[src/rtl/control_word_sequencer_pkg.sv]
// rtl/control_word_sequencer_pkg.sv - shared control word layout, NOP word and encodings
//
// Purpose: single source for the 33-bit control word bit map used by the
// sequencer and by the decoder banks that produce the words.
// Ports: none (package).
package control_word_sequencer_pkg;

    localparam int CW_W    = 33;
    localparam int STATE_W = 2;
    localparam int K_W     = 64;

    // Bit positions inside a control word
    localparam int CW_RSVD       = 32;
    localparam int CW_ALU_EN     = 31;
    localparam int CW_ALU_BS     = 30;
    localparam int CW_ALU_FS_LSB = 25;
    localparam int CW_RF_B_EN    = 24;
    localparam int CW_RF_SA_LSB  = 19;
    localparam int CW_RF_SB_LSB  = 14;
    localparam int CW_RF_DA_LSB  = 9;
    localparam int CW_RF_W       = 8;
    localparam int CW_RAM_EN     = 7;
    localparam int CW_RAM_W      = 6;
    localparam int CW_PC_FS_LSB  = 4;
    localparam int CW_PC_IS      = 3;
    localparam int CW_STATUS_LD  = 2;
    localparam int CW_NS_LSB     = 0;

    // ALU function select encodings (low three bits of alu_fs)
    typedef enum logic [2:0] {
        ALU_AND   = 3'b000,
        ALU_OR    = 3'b001,
        ALU_ADD   = 3'b010,
        ALU_XOR   = 3'b011,
        ALU_LEFT  = 3'b100,
        ALU_RIGHT = 3'b101
    } alu_op_e;

    typedef enum logic [STATE_W-1:0] {
        ST_0 = 2'd0,
        ST_1 = 2'd1,
        ST_2 = 2'd2,
        ST_3 = 2'd3
    } seq_state_e;

    // Datapath control fields, in the same order as cw[31:2]
    typedef struct packed {
        logic       alu_en;
        logic       alu_bs;
        logic [4:0] alu_fs;
        logic       rf_b_en;
        logic [4:0] rf_sa;
        logic [4:0] rf_sb;
        logic [4:0] rf_da;
        logic       rf_w;
        logic       ram_en;
        logic       ram_w;
        logic [1:0] pc_fs;
        logic       pc_is;
        logic       status_ld;
    } cw_ctrl_t;

    typedef struct packed {
        cw_ctrl_t              ctrl;
        logic [STATE_W-1:0]    next_state;
    } cw_fields_t;

    // NOP: everything off, PC hold, register selects parked on 31 (XZR)
    localparam logic [CW_W-1:0] CW_NOP   = 33'h0_00FF_FE00;
    localparam cw_ctrl_t        CTRL_NOP = cw_ctrl_t'(CW_NOP[CW_ALU_EN:CW_STATUS_LD]);

endpackage

[src/rtl/control_word_sequencer_unpack.sv]
// rtl/control_word_sequencer_unpack.sv - combinational slicer of a control word into named fields
//
// Purpose: split a CW_W control word into datapath fields and next_state.
// Ports:
//   cw     in  CW_W  raw control word
//   fields out       unpacked fields (reserved bit dropped)
module cw_field_unpack
    import control_word_sequencer_pkg::*;
(
    input  logic [CW_W-1:0] cw,
    output cw_fields_t      fields
);

    // Reserved bit carries no meaning; kept visible only so it is clearly consumed.
    logic unused_reserved;
    assign unused_reserved = cw[CW_RSVD];

    always_comb begin
        fields                = '0;
        fields.ctrl.alu_en    = cw[CW_ALU_EN];
        fields.ctrl.alu_bs    = cw[CW_ALU_BS];
        fields.ctrl.alu_fs    = cw[CW_ALU_FS_LSB +: 5];
        fields.ctrl.rf_b_en   = cw[CW_RF_B_EN];
        fields.ctrl.rf_sa     = cw[CW_RF_SA_LSB +: 5];
        fields.ctrl.rf_sb     = cw[CW_RF_SB_LSB +: 5];
        fields.ctrl.rf_da     = cw[CW_RF_DA_LSB +: 5];
        fields.ctrl.rf_w      = cw[CW_RF_W];
        fields.ctrl.ram_en    = cw[CW_RAM_EN];
        fields.ctrl.ram_w     = cw[CW_RAM_W];
        fields.ctrl.pc_fs     = cw[CW_PC_FS_LSB +: 2];
        fields.ctrl.pc_is     = cw[CW_PC_IS];
        fields.ctrl.status_ld = cw[CW_STATUS_LD];
        fields.next_state     = cw[CW_NS_LSB +: STATE_W];
    end

endmodule

[src/rtl/control_word_sequencer.sv]
// rtl/control_word_sequencer.sv - registers decoder control words and sequences multi-cycle instructions
//
// Purpose: presents the instruction word and state to the decoder bank,
// registers the returned control word into datapath fields plus K, and
// follows next_state with a watchdog bounding non-zero-state runs.
// Ports:
//   clock, reset            clock, synchronous active-high reset
//   instr_in/instr_valid    fetched instruction; instr_ack accepts it (comb)
//   ir, state               word and state presented to the decoders
//   cw_in, k_in             selected control word and constant from decoders
//   alu_*, rf_*, ram_*, pc_*, status_ld, k   registered datapath controls
//   seq_error               one-cycle pulse when the watchdog aborts a sequence
module control_word_sequencer #(
    parameter int MAX_SEQ = 4,
    parameter int CW_W    = 33
) (
    input  logic            clock,
    input  logic            reset,
    input  logic [31:0]     instr_in,
    input  logic            instr_valid,
    output logic            instr_ack,
    output logic [31:0]     ir,
    output logic [1:0]      state,
    input  logic [CW_W-1:0] cw_in,
    input  logic [63:0]     k_in,
    output logic            alu_en,
    output logic            alu_bs,
    output logic [4:0]      alu_fs,
    output logic            rf_b_en,
    output logic [4:0]      rf_sa,
    output logic [4:0]      rf_sb,
    output logic [4:0]      rf_da,
    output logic            rf_w,
    output logic            ram_en,
    output logic            ram_w,
    output logic [1:0]      pc_fs,
    output logic            pc_is,
    output logic            status_ld,
    output logic [63:0]     k,
    output logic            seq_error
);
    import control_word_sequencer_pkg::*;

    localparam int CNT_W = $clog2(MAX_SEQ + 1);

    cw_fields_t       cw_flds;
    seq_state_e       state_q, state_d;
    logic [31:0]      ir_reg_q, ir_reg_d;
    logic [CNT_W-1:0] wd_cnt_q, wd_cnt_d, wd_next;
    cw_ctrl_t         ctrl_q, ctrl_d;
    logic [63:0]      k_q, k_d;
    logic             seq_error_q, seq_error_d;

    cw_field_unpack u_unpack (
        .cw     (cw_in),
        .fields (cw_flds)
    );

    assign wd_next = wd_cnt_q + CNT_W'(1);

    always_comb begin
        state_d     = state_q;
        ir_reg_d    = ir_reg_q;
        wd_cnt_d    = wd_cnt_q;
        ctrl_d      = CTRL_NOP;
        k_d         = '0;
        seq_error_d = 1'b0;

        if (state_q == ST_0 && !instr_valid) begin
            // Fetch bubble: idle with NOP, keep the last instruction word
            state_d  = ST_0;
            wd_cnt_d = '0;
        end else begin
            if (state_q == ST_0) begin
                ir_reg_d = instr_in;
            end
            if (cw_flds.next_state == '0) begin
                state_d  = ST_0;
                wd_cnt_d = '0;
                ctrl_d   = cw_flds.ctrl;
                k_d      = k_in;
            end else if (wd_next == CNT_W'(MAX_SEQ)) begin
                // Runaway sequence: drop this word and return to fetch
                state_d     = ST_0;
                wd_cnt_d    = '0;
                seq_error_d = 1'b1;
            end else begin
                state_d  = seq_state_e'(cw_flds.next_state);
                wd_cnt_d = wd_next;
                ctrl_d   = cw_flds.ctrl;
                k_d      = k_in;
            end
        end
    end

    always_ff @(posedge clock) begin
        if (reset) begin
            state_q     <= ST_0;
            ir_reg_q    <= '0;
            wd_cnt_q    <= '0;
            ctrl_q      <= CTRL_NOP;
            k_q         <= '0;
            seq_error_q <= 1'b0;
        end else begin
            state_q     <= state_d;
            ir_reg_q    <= ir_reg_d;
            wd_cnt_q    <= wd_cnt_d;
            ctrl_q      <= ctrl_d;
            k_q         <= k_d;
            seq_error_q <= seq_error_d;
        end
    end

    // Acceptance is masked during reset so nothing is consumed before release
    assign instr_ack = (state_q == ST_0) && instr_valid && !reset;
    assign ir        = (state_q == ST_0) ? instr_in : ir_reg_q;
    assign state     = state_q;

    assign alu_en    = ctrl_q.alu_en;
    assign alu_bs    = ctrl_q.alu_bs;
    assign alu_fs    = ctrl_q.alu_fs;
    assign rf_b_en   = ctrl_q.rf_b_en;
    assign rf_sa     = ctrl_q.rf_sa;
    assign rf_sb     = ctrl_q.rf_sb;
    assign rf_da     = ctrl_q.rf_da;
    assign rf_w      = ctrl_q.rf_w;
    assign ram_en    = ctrl_q.ram_en;
    assign ram_w     = ctrl_q.ram_w;
    assign pc_fs     = ctrl_q.pc_fs;
    assign pc_is     = ctrl_q.pc_is;
    assign status_ld = ctrl_q.status_ld;
    assign k         = k_q;
    assign seq_error = seq_error_q;

endmodule
[config.mk]
export PLATFORM = asap7
export DESIGN_NAME = control_word_sequencer
export DESIGN_NICKNAME = d
export VERILOG_FILES = /design/src/rtl/control_word_sequencer_pkg.sv /design/src/rtl/control_word_sequencer_unpack.sv /design/src/rtl/control_word_sequencer.sv
export SDC_FILE = /design/constraint.sdc
export NUM_CORES = 1
export LEC_CHECK = 0
export ABC_CLOCK_PERIOD_IN_PS = 140
export BUFFER_PORTS_ARGS = -buffer_cell BUFx2_ASAP7_75t_R
export CAP_MARGIN = 20
export CORE_MARGIN = 1.2
export CORE_UTILIZATION = 43
export CORNER = BC
export CTS_BUF_LIST = BUFx8_ASAP7_75t_R BUFx16f_ASAP7_75t_R
export CTS_CLUSTER_DIAMETER = 30
export DETAILED_ROUTE_END_ITERATION = 12
export PLACE_DENSITY_LB_ADDON = 0.05
export SETUP_SLACK_MARGIN = 30.0
export SLEW_MARGIN = 5
export SYNTH_ARGS = -nofsm -noshare
export SYNTH_HDL_FRONTEND = slang
export SYNTH_SLANG_ARGS = --single-unit
[constraint.sdc]
# times in ps, capacitances in fF
create_clock -name clock -period 140 [get_ports clock]
set_input_delay 21 -clock clock [delete_from_list [all_inputs] [get_ports clock]]
set_output_delay 21 -clock clock [all_outputs]
set_load 5 [all_outputs]
[asap7_excerpts/config.mk]
# Some lines of asap7/config.mk
# A value set with ?= is a default, which the design's own settings replace.
export DONT_USE_CELLS          = *x1p*_ASAP7* *xp*_ASAP7*
export DONT_USE_CELLS          += SDF* ICG*
export PLACE_DENSITY ?= 0.60
export MIN_ROUTING_LAYER       ?= M2
export MIN_CLK_ROUTING_LAYER   ?= M4
export MAX_ROUTING_LAYER       ?= M7
[asap7_excerpts/tech.lef]
# Some lines of asap7/lef/asap7_tech_1x_201209.lef
LAYER M2
  TYPE ROUTING ;
  DIRECTION HORIZONTAL ;
  WIDTH 0.018 ;
  PITCH 0.045 0.036 ;
END M2
LAYER M3
  TYPE ROUTING ;
  DIRECTION VERTICAL ;
  PITCH 0.036 ;
  WIDTH 0.018 ;
END M3
LAYER M4
  TYPE ROUTING ;
  DIRECTION HORIZONTAL ;
  PITCH 0.048 ;
  WIDTH 0.024 ;
END M4
LAYER M5
  TYPE ROUTING ;
  DIRECTION VERTICAL ;
  PITCH 0.048 ;
  WIDTH 0.024 ;
END M5
LAYER M6
  TYPE ROUTING ;
  DIRECTION HORIZONTAL ;
  PITCH 0.064 ;
  WIDTH 0.032 ;
END M6
LAYER M7
  TYPE ROUTING ;
  DIRECTION VERTICAL ;
  PITCH 0.064 ;
  WIDTH 0.032 ;
  TYPE ROUTING ;
  DIRECTION VERTICAL ;
END M7
# Some lines of asap7/lef/asap7sc7p5t_28_R_1x_220121a.lef
SITE asap7sc7p5t
  CLASS CORE ;
  SIZE 0.054 BY 0.270 ;
END asap7sc7p5t
[asap7_excerpts/setRC.tcl]
# Some lines of asap7/setRC.tcl
# kohm/um and fF/um, for estimates until the routed wires are extracted.
set_layer_rc -layer M2 -resistance 4.62311E-02 -capacitance 1.84542E-01
set_layer_rc -layer M3 -resistance 3.63251E-02 -capacitance 1.53955E-01
set_layer_rc -layer M4 -resistance 2.03083E-02 -capacitance 1.89434E-01
set_layer_rc -layer M5 -resistance 1.93005E-02 -capacitance 1.71593E-01
set_layer_rc -layer M6 -resistance 1.18619E-02 -capacitance 1.76146E-01
set_layer_rc -layer M7 -resistance 1.25311E-02 -capacitance 1.47030E-01
set_wire_rc -signal -resistance 3.23151E-02 -capacitance 1.73323E-01
set_wire_rc -clock -resistance 5.13971E-02 -capacitance 1.44549E-01
[asap7_excerpts/cells.lib]
/* An excerpt, not the whole library; the values are those that the flow read. Cells: for some kinds
   of gate, the type with the most total area after synthesis of the first run. It also covers part
   of the worst setup path after layout of the first run. Some of that path's arcs have their delay
   table, with only the index points near the path's slews and loads. Of an arc's conditions, only
   those that set its delay on the path are kept. All files have the units and conditions of the
   first. Other cells, attributes and tables are omitted. */
/* asap7/lib/NLDM/asap7sc7p5t_AO_RVT_FF_nldm_211120.lib.gz */
library (asap7sc7p5t_AO_RVT_FF_nldm_211120) {
  delay_model : table_lookup;
  capacitive_load_unit (1,ff);
  leakage_power_unit : "1pW";
  time_unit : "1ps";
  voltage_unit : "1V";
  nom_temperature : 0;
  nom_voltage : 0.77;
  operating_conditions (PVT_0P77V_0C) {
    process : 1;
    temperature : 0;
    voltage : 0.77;
  }
  lu_table_template (delay_template_7x7_x1) {
    variable_1 : input_net_transition;
    variable_2 : total_output_net_capacitance;
  }
  cell (AO21x2_ASAP7_75t_R) {
    area : 0.10206;
    pin (Y) {
      direction : output;
      function : "(A1 * A2) + (B)";
      timing () {
        related_pin : "B";
        timing_sense : positive_unate;
        timing_type : combinational;
        when : "(!A1 * A2)";
        cell_fall (delay_template_7x7_x1) {
          index_1 ("10, 20");
          index_2 ("1.44, 2.88");
          values ( \
            "19.3055, 21.7976", \
            "21.5549, 24.0298" \
          );
        }
      }
    }
    pin (A1) {
      direction : input;
      capacitance : 0.619635;
    }
    pin (A2) {
      direction : input;
      capacitance : 0.635558;
    }
    pin (B) {
      direction : input;
      capacitance : 0.635811;
    }
  }
}
/* asap7/lib/NLDM/asap7sc7p5t_INVBUF_RVT_FF_nldm_220122.lib.gz */
library (asap7sc7p5t_INVBUF_RVT_FF_nldm_211120) {
  lu_table_template (delay_template_7x7_x1) {
    variable_1 : input_net_transition;
    variable_2 : total_output_net_capacitance;
  }
  cell (BUFx12f_ASAP7_75t_R) {
    area : 0.26244;
    pin (Y) {
      direction : output;
      function : "A";
      timing () {
        related_pin : "A";
        timing_sense : positive_unate;
        timing_type : combinational;
        cell_rise (delay_template_7x7_x1) {
          index_1 ("20, 40");
          index_2 ("5.76, 11.52, 23.04, 46.08");
          values ( \
            "15.7783, 17.655, 20.8807, 26.7487", \
            "19.1883, 21.0962, 24.3763, 30.2871" \
          );
        }
      }
    }
    pin (A) {
      direction : input;
      capacitance : 2.60175;
    }
  }
  cell (BUFx6f_ASAP7_75t_R) {
    area : 0.1458;
    pin (Y) {
      direction : output;
      function : "A";
      timing () {
        related_pin : "A";
        timing_sense : positive_unate;
        timing_type : combinational;
        cell_fall (delay_template_7x7_x1) {
          index_1 ("5, 10");
          index_2 ("2.88, 5.76");
          values ( \
            "11.6621, 13.293", \
            "13.3651, 14.9841" \
          );
        }
      }
    }
    pin (A) {
      direction : input;
      capacitance : 1.33316;
    }
  }
}
/* asap7/lib/NLDM/asap7sc7p5t_SIMPLE_RVT_FF_nldm_211120.lib.gz */
library (asap7sc7p5t_SIMPLE_RVT_FF_nldm_250407) {
  lu_table_template (delay_template_7x7) {
    variable_1 : input_net_transition;
    variable_2 : total_output_net_capacitance;
  }
  cell (AND2x4_ASAP7_75t_R) {
    area : 0.1458;
    pin (Y) {
      direction : output;
      function : "(A * B)";
      timing () {
        related_pin : "A";
        timing_sense : positive_unate;
        timing_type : combinational;
        cell_rise (delay_template_7x7) {
          index_1 ("20, 40");
          index_2 ("5.76, 11.52, 23.04, 46.08");
          values ( \
            "19.3491, 23.6948, 31.6259, 47.0055", \
            "21.8257, 26.2379, 34.2473, 49.6735" \
          );
        }
      }
    }
    pin (A) {
      direction : input;
      capacitance : 1.12829;
    }
    pin (B) {
      direction : input;
      capacitance : 1.0873;
    }
  }
  cell (AND3x1_ASAP7_75t_R) {
    area : 0.08748;
    cell_leakage_power : 64.4823;
    leakage_power () {
      value : 64.4823;
    }
    pin (Y) {
      direction : output;
      function : "(A * B * C)";
    }
    pin (A) {
      direction : input;
      capacitance : 0.653322;
    }
    pin (B) {
      direction : input;
      capacitance : 0.612447;
    }
    pin (C) {
      direction : input;
      capacitance : 0.645417;
    }
  }
  cell (NOR2x1_ASAP7_75t_R) {
    area : 0.08748;
    cell_leakage_power : 45.8729;
    leakage_power () {
      value : 45.8729;
    }
    pin (Y) {
      direction : output;
      function : "(!A * !B)";
      timing () {
        related_pin : "B";
        timing_sense : negative_unate;
        timing_type : combinational;
        cell_fall (delay_template_7x7) {
          index_1 ("10, 20");
          index_2 ("0.72, 1.44, 2.88");
          values ( \
            "7.09374, 9.07232, 12.5792", \
            "8.81029, 11.4265, 15.6103" \
          );
        }
      }
    }
    pin (A) {
      direction : input;
      capacitance : 1.08944;
    }
    pin (B) {
      direction : input;
      capacitance : 1.10419;
    }
  }
}
/* asap7/lib/NLDM/asap7sc7p5t_SEQ_RVT_FF_nldm_220123.lib */
library (asap7sc7p5t_SEQ_RVT_FF_nldm_220123) {
  lu_table_template (delay_template_7x7) {
    variable_1 : input_net_transition;
    variable_2 : total_output_net_capacitance;
  }
  cell (DFFHQNx1_ASAP7_75t_R) {
    area : 0.2916;
    leakage_power () {
      value : 150.698;
    }
    pin (QN) {
      direction : output;
      function : "IQN";
      timing () {
        related_pin : "CLK";
        timing_sense : non_unate;
        timing_type : rising_edge;
        cell_rise (delay_template_7x7) {
          index_1 ("5, 10");
          index_2 ("2.88, 5.76");
          values ( \
            "42.5329, 51.6495", \
            "44.0722, 53.2093" \
          );
        }
      }
    }
    pin (CLK) {
      direction : input;
      capacitance : 0.52201;
    }
    pin (D) {
      direction : input;
      capacitance : 0.62135;
    }
    ff (IQN,IQNN) {
      clocked_on : "CLK";
      next_state : "!D";
    }
  }
}
Use of the excerpt's cells after synthesis of the first run
Instances and area: DFFHQNx1 (number 132, area 38.491 µm²); AND3x1 (number 104, area 9.098 µm²); NOR2x1 (number 66, area 5.774 µm²); BUFx12f (number 2, area 0.525 µm²); BUFx6f (number 2, area 0.292 µm²); other types (15) (number 240, area 17.321 µm²); total (number 546, area 71.500 µm²).

Worst setup path after layout of the first run, arc by arc
Extracted parasitics: loads include the wires, and delays are computed at the effective capacitance, not at the whole load.

Kind: reg2out. Launch clock arrival: 63.0 ps.

Arcs: DFFHQNx1 (pins CLK -> QN, edge in and out rise -> rise, wire delay to the input 0.0 ps, input slew 9.9 ps, fanout 3, load capacitance 3.54 fF, cell delay 46.0 ps, output arrival 109.0 ps); AND2x4 (pins A -> Y, edge in and out rise -> rise, wire delay to the input 0.5 ps, input slew 30.3 ps, fanout 6, load capacitance 11.55 fF, cell delay 24.6 ps, output arrival 134.0 ps); BUFx12f (pins A -> Y, edge in and out rise -> rise, wire delay to the input 0.9 ps, input slew 22.4 ps, fanout 6, load capacitance 12.96 fF, cell delay 18.2 ps, output arrival 153.1 ps); NOR2x1 (pins B -> Y, edge in and out rise -> fall, wire delay to the input 1.1 ps, input slew 12.2 ps, fanout 1, load capacitance 0.97 fF, cell delay 8.2 ps, output arrival 162.4 ps); AO21x2 (pins B -> Y, edge in and out fall -> fall, wire delay to the input 0.1 ps, input slew 12.5 ps, fanout 1, load capacitance 1.66 fF, cell delay 20.2 ps, output arrival 182.7 ps); BUFx6f (pins A -> Y, edge in and out fall -> fall, wire delay to the input 0.2 ps, input slew 8.8 ps, fanout 1, load capacitance 5.34 fF, cell delay 14.0 ps, output arrival 196.8 ps).

Arrival: 197.6 ps. Required time: 119.0 ps. Setup slack: -78.6 ps.

==> results.ini, run 1 <==
[outcome]
outcome = complete, but fails checks
violations = hold timing, setup timing

[floorplan]
row_count = 47
core_area_sq_um = 163
io-pin-count = 262
dieArea_sq_um = 234
die_w_microns = 15.3
start_util_pct = 43.8
die_h_microns = 15.3

[setup_path]
path_cells = AND2x4 > BUFx12f > NOR2x1 > AO21x2 > BUFx6f
worstSetupStartpointType = register
critPathCapture = ir[5]
worstPathArrival_ps = 198
crit_required_ps = 119
rrSetupSlack_ps = -60
r2r_cells = 8
crit_fanout = 6
rr_startpoint = state[1]$_SDFF_PP0_
slowest_delay_ps = 46
setup.worst_path.start = state[1]$_SDFF_PP0_
cp_slowest_cell = DFFHQNx1
criticalPathCategory = register to output pin
timing.rr.end = alu_fs[4]$_SDFF_PP0_
endpoint_kind = output pin

[drt]
vias = 7881
drt-m2-wl_microns = 790
drt-total-wl_microns = 2660
wl_m4_microns = 329
wl_per_cell_microns = 2.05
vias_per_cell = 6.09
drt-initial-drc-count = 252
dr_wl_m3_microns = 1390
drc = 0
drt_first_pass_iters = 4
drtAntennaViolNets = 0

[power]
p_sw_uw = 1300
combPwrFrac_pct = 22.7
leakage_uw = 0.0929
p_clk_share_pct = 45.5
intPower_uw = 3640
netSwitchingFraction_pct = 26.2
seqPwrFrac_pct = 31.8
vdd_drop_max_mv = 16.0
power_density_nw_per_um2 = 35900

[synth]
synth.most_common_cell = DFFHQNx1
synth_top_area_share_pct = 53.8
syn_area_sq_um = 71.5
synth.area.top_cells = DFFHQNx1 54%, AND3x1 13%, NOR2x1 8.1%
synthArstFlopShare_pct = 0
synth_warnings = 1
synth_cell_type_count = 20
synth.avg_cell_area_sq_um = 0.131
synth_commonest_cells = 132 x DFFHQNx1, 104 x AND3x1, 99 x INVx1, 66 x NOR2x1, 63 x AO21x1
ys.flop_type = DFFHQNx1
syn_nets = 678
synth_cells = 546
synth_largest_area_cell = DFFHQNx1
ys_seq_area_share_pct = 53.8
synth_seq_cells = 132

[timing]
worst_pin_slew_ps = 104
slew_violations = 0
setup_viol = 234
max-slew-margin-rel_pct = 67.4
fin_setup_tns_ps = -9338
clock.fmax_mhz = 4570
hold_violations = 1
fin_worst_skew_ps = 11.7
rsz0062_at_grt = yes
finalCritPeriodShare_pct = 156
layout_min_cycle_time_ps = 219
hold_ws_ps = -2.11
fin_ws_ps = -78.6

[job]
drv_cap = 0

[placed_design]
gp_congestion = 0.543
port-buffer-count = 260
post_dp_cell_area_sq_um = 93.3
dpl.hpwl_microns = 1330

[cells_and_area]
fin_util_pct = 84.3
register_area_sq_um = 38.5
fin_area_sq_um = 138
multi_input_area_sq_um = 26.7
drive_gt1_share_pct = 64.9
fillerInstances = 607
syn2layout_area_growth_pct = 92.4
num_antenna_cells = 0
final_nets = 1320

[global_routing]
overflow = 0
grt_start_max_net_pins = 48
grtUsageTotal_pct = 11.5
grt_pass1_wl_microns = 3390
grt_pass1_vias = 6998

[clock_network]
cts_made_buffers = 17
cts.reportedPaths.clkPinSlew_ps = 10
clock_sinks = 132
clock_latency_ps = 63
clock-root-buffer = BUFx8
clock_path_buffers = 2
cts_tree = done
htreeDepth = 4

[min_path]
min_path_type = input port to register

==> how the worst min path moves through the flow <==
stage                                     to  slack, ps  cells after the start         from
floorplan                  alu_bs$_SDFF_PP0_         20                      1    cw_in[30]
global placement             k[0]$_SDFF_PP0_         32                      2      k_in[0]
detailed placement          k[31]$_SDFF_PP0_         32                      2     k_in[31]
CTS                 ir_reg_q[3]$_SDFFE_PP0N_        -15                      3  instr_in[3]
global route             state[1]$_SDFF_PP0_       -0.8                      4     cw_in[1]
finish                   state[1]$_SDFF_PP0_         -2                      4     cw_in[1]
==> timing repair <==
item | in CTS | in global routing
setup buffers | 13 | 5
hold buffers | 192 | 141
gates resized for setup | 191 | 101
endpoints found under the setup margin | 262 | 262
gates cloned | 18 | 5
pin swaps | 54 | 20
hold endpoints to repair | 130 | 112
==> per-layer routing <==
metal / vias up / GRT usage [%] / part of all wire, %
M1: 3017 / - / -
M2: 4032 / 21.0 / 30
M3: 648 / 24.6 / 52
M4: 182 / 5.90 / 12
M5: 2 / 4.50 / 5.7
M6: 0 / 0 / 0
M7: - / 0 / 0
==> state kept, by name, summed over array words and instances (netlist names), 2 cells and up <==
signal,cells
alu_fs,5
wd_cnt_q,3
k,64
ir_reg_q,32
rf_sb,5
pc_fs,2
state,2
rf_sa,5
rf_da,5
==> layout make-up <==
cell class	instances	share of cell area, %
Clock buffer	23	5.15
Tap cell	94	1.99
Clock inverter	9	0.763
Timing Repair Buffer	661	41.5
Sequential cell	132	28.0
Multi-Input combinational cell	277	19.4
Inverter	99	3.19
==> critical path, delay by kind of cell, from the launching register on <==
kind	cells	cell delay, ps
simple gates	2	33
flops	1	46
buf+inv	2	32
compound gates	1	20
==> power by group through the flow <==
stage | Sequential (uW) | Combinational, uW | Clock, uW
3_3_place_gp | 1600 | 671 | 0
4_1_cts | 1570 | 928 | 2230
3_5_place_dp | 1600 | 674 | 0
2_1_floorplan | 1600 | 460 | 0
6_report | 1570 | 1120 | 2250
5_1_grt | 1570 | 1150 | 2290
==> cell usage in the layout, fill, tap and decap left out, types with 11 or more instances in the layout <==
cell / instances
NOR2x2: 11
AO21x1: 32
AND3x1: 103
BUFx3: 115
BUFx16f: 21
DFFHQNx1: 132
INVx1: 97
BUFx2: 463
BUFx6f: 70
NOR2x1: 56
AO21x2: 31
OR4x2: 16
BUFx12f: 11
==> through the flow <==
stage | setup WS (ps) | cells | total power (uW)
global placement | -16.8 | 889 | 2270
finish | -78.6 | 1295 | 4940
floorplan | -12.4 | 546 | 2060
CTS | -73.2 | 1144 | 4720
detailed placement | -19.1 | 889 | 2280
global route | -82.3 | 1295 | 5020
==> kinds of logic after synthesis <==
group | Yosys count | share of synthesized area (%)
AND/OR/NAND/NOR | 204 | 26.0
buffers and inverters | 140 | 11.3
flip-flops | 132 | 53.8
AO/OA/AOI/OAI | 69 | 8.65
XOR/XNOR | 1 | 0.224
No activity file was read; power rests on OpenSTA's default activity.
==> inputs of run 2 (changes only) <==
- CORE_UTILIZATION: 43 -> 44
- SYNTH_HIERARCHICAL: unset -> 1
- SYNTH_MINIMUM_KEEP_SIZE: unset -> 0
==> run 2 against run 1 <==
The flow finishes with violations (setup timing). Cell area decreased by 0.11%. Global-route usage is 0.48 points lower. Flip-flop and latch count stayed put. Sequential share of layout area about the same. Total power fell by 6.5%. Clock-buffer cell count down 5. Critical endpoint is now ir[24].
==> results.ini, run 2 <==
[placed_design]
dp.cells = 881
port-buffer-count = 260
dpl.hpwl_microns = 1330
post_dp_cell_area_sq_um = 96.3
gp_congestion = 0.555

[clock_network]
htreeDepth = 4
clock_path_buffers = 2
cts.reportedPaths.clkPinSlew_ps = 9
clock-root-buffer = BUFx8
clock_latency_ps = 58
cts_made_buffers = 17
cts_tree = done
clock_sinks = 132

[floorplan]
core_area_sq_um = 164
row_count = 47
die_h_microns = 15.4
dieArea_sq_um = 236
die_w_microns = 15.4
io-pin-count = 262
start_util_pct = 45.1

[timing]
fin_setup_tns_ps = -8227
fin_worst_skew_ps = 4.68
setup_viol = 201
layout_min_cycle_time_ps = 216
hold_ws_ps = 3.54
rsz0062_at_grt = yes
hold_violations = 0
worst_pin_slew_ps = 53.5
fin_ws_ps = -76.3
clock.fmax_mhz = 4620
max-slew-margin-rel_pct = 83.3
slew_violations = 0
finalCritPeriodShare_pct = 154

[synth]
synth_largest_area_cell = DFFHQNx1
ys_seq_area_share_pct = 52.1
synth_seq_cells = 132
synth_cells = 574
synthArstFlopShare_pct = 0
synth.area.top_cells = DFFHQNx1 52%, AND3x1 8.5%, NOR2x1 7.9%
synth_cell_type_count = 19
synth_commonest_cells = 132 x DFFHQNx1, 98 x INVx1, 72 x AND3x1, 67 x NOR2x1, 45 x BUFx2
syn_nets = 706
synth_warnings = 33
synth_top_area_share_pct = 52.1
ys.flop_type = DFFHQNx1
syn_area_sq_um = 73.9
synth.most_common_cell = DFFHQNx1
synth.avg_cell_area_sq_um = 0.129

[power]
leakage_uw = 0.0946
power_density_nw_per_um2 = 33600
seqPwrFrac_pct = 34.0
netSwitchingFraction_pct = 27.3
intPower_uw = 3360
p_sw_uw = 1260
combPwrFrac_pct = 25.1
p_clk_share_pct = 40.9
vdd_drop_max_mv = 13.2

[setup_path]
crit_fanout = 17
worstSetupStartpointType = register
crit_required_ps = 119
worstPathArrival_ps = 195
criticalPathCategory = register to output pin
slowest_delay_ps = 41
endpoint_kind = output pin
cp_slowest_cell = DFFHQNx1
path_cells = AND2x4 > BUFx24 > NOR2x1 > AO21x2 > BUFx4f

[drt]
drtAntennaViolNets = 0
vias_per_cell = 5.87
drt_first_pass_iters = 6
drt-initial-drc-count = 158
vias = 7392
drt-total-wl_microns = 2550
drc = 0
wl_per_cell_microns = 2.02

[cells_and_area]
largest_register_ff_count = 64
drive_gt1_share_pct = 70.5
fin_area_sq_um = 137
num_antenna_cells = 0
mostFrequentLayoutCell = BUFx2
syn2layout_area_growth_pct = 86.0
final_nets = 1285
layout.cells.non_filler = 1259
fin_util_pct = 83.9
layout_common_cells = 433 x BUFx2, 132 x DFFHQNx1, 108 x BUFx3, 99 x INVx1, 71 x AND3x1

[outcome]
outcome = complete, but fails checks
violations = setup timing

[global_routing]
overflow = 0
grt_start_max_net_pins = 41
grt_pass1_wl_microns = 3260
grtUsageTotal_pct = 11.0
grt_pass1_vias = 6817

[job]
drv_cap = 0

[min_path]
min_path_type = input port to register

-- run 2: final cells by class --
| class | instances | area, sq um |
|---|---|---|
| repair buffers | 629 | 56.0 |
| flip-flops and latches | 132 | 38.5 |
| multi-input cells | 274 | 29.2 |
| fillers | 602 | 26.4 |
| clock buffers | 18 | 5.48 |
| inverters | 99 | 4.40 |
| well taps | 94 | 2.74 |
| clock inverters | 13 | 1.08 |
-- run 2: cells by family after synthesis --
family | Yosys count | synth area share, %
compound gates | 69 | 8.98
flops | 132 | 52.1
buf+inv | 169 | 13.8
xor+xnor | 1 | 0.217
simple gates | 203 | 24.9
-- run 2: worst paths after layout --
| path | from | endpoint | slack [ps] | cells after the start |
|---|---|---|---|---|
| worst max register to register | state[1]$_SDFF_PP0_ | k[25]$_SDFF_PP0_ | -61 | 10 |
| worst min register to register | ir_reg_q[3]$_SDFFE_PP0N_ | ir_reg_q[3]$_SDFFE_PP0N_ | 54 | 2 |
| worst min-delay path | cw_in[1] | state[1]$_SDFF_PP0_ | 4 | 4 |
| worst max-delay path | state[0]$_SDFF_PP0_ | ir[24] | -76 | 5 |
-- run 2: per-layer routing --
layer / GRT usage [%] / share of wire [%] / wire length, microns
M4: 6.43 / 13 / 322
M5: 4.37 / 6.1 / 154
M6: 0 / 0 / 0
M2: 19.7 / 29 / 731
M3: 23.2 / 52 / 1340
M7: 0 / 0 / 0
-- run 2: repair_timing --
item,4_1_cts,5_1_grt
resized for setup,262,24
setup buffers,13,8
endpoints found under the hold margin,131,113
pin swaps,20,9
hold buffers,190,113
setup endpoints to repair,262,262
gates cloned,23,0
-- run 2: critical path, delay by kind of cell (launching register included) --
family,cells,cell delay (ps)
buffers and inverters,2,37
DFF,1,41
and+or+nand+nor,2,31
AOI/OAI and AO/OA,1,19
-- run 2: per-stage QoR --
step	power (uW)	setup slack [ps]
6_report	4620	-76.3
5_1_grt	4710	-84.3
4_1_cts	4510	-74.6
3_5_place_dp	2330	-21.6
3_3_place_gp	2320	-20.7
2_1_floorplan	2140	-11.2
-- run 2: power groups by stage --
stage | clock, uW | sequential, uW | combinational, uW
finish | 1890 | 1570 | 1160
CTS | 1890 | 1570 | 1050
global route | 1940 | 1570 | 1190
floorplan | 0 | 1600 | 538
detailed placement | 0 | 1600 | 723
global placement | 0 | 1600 | 718
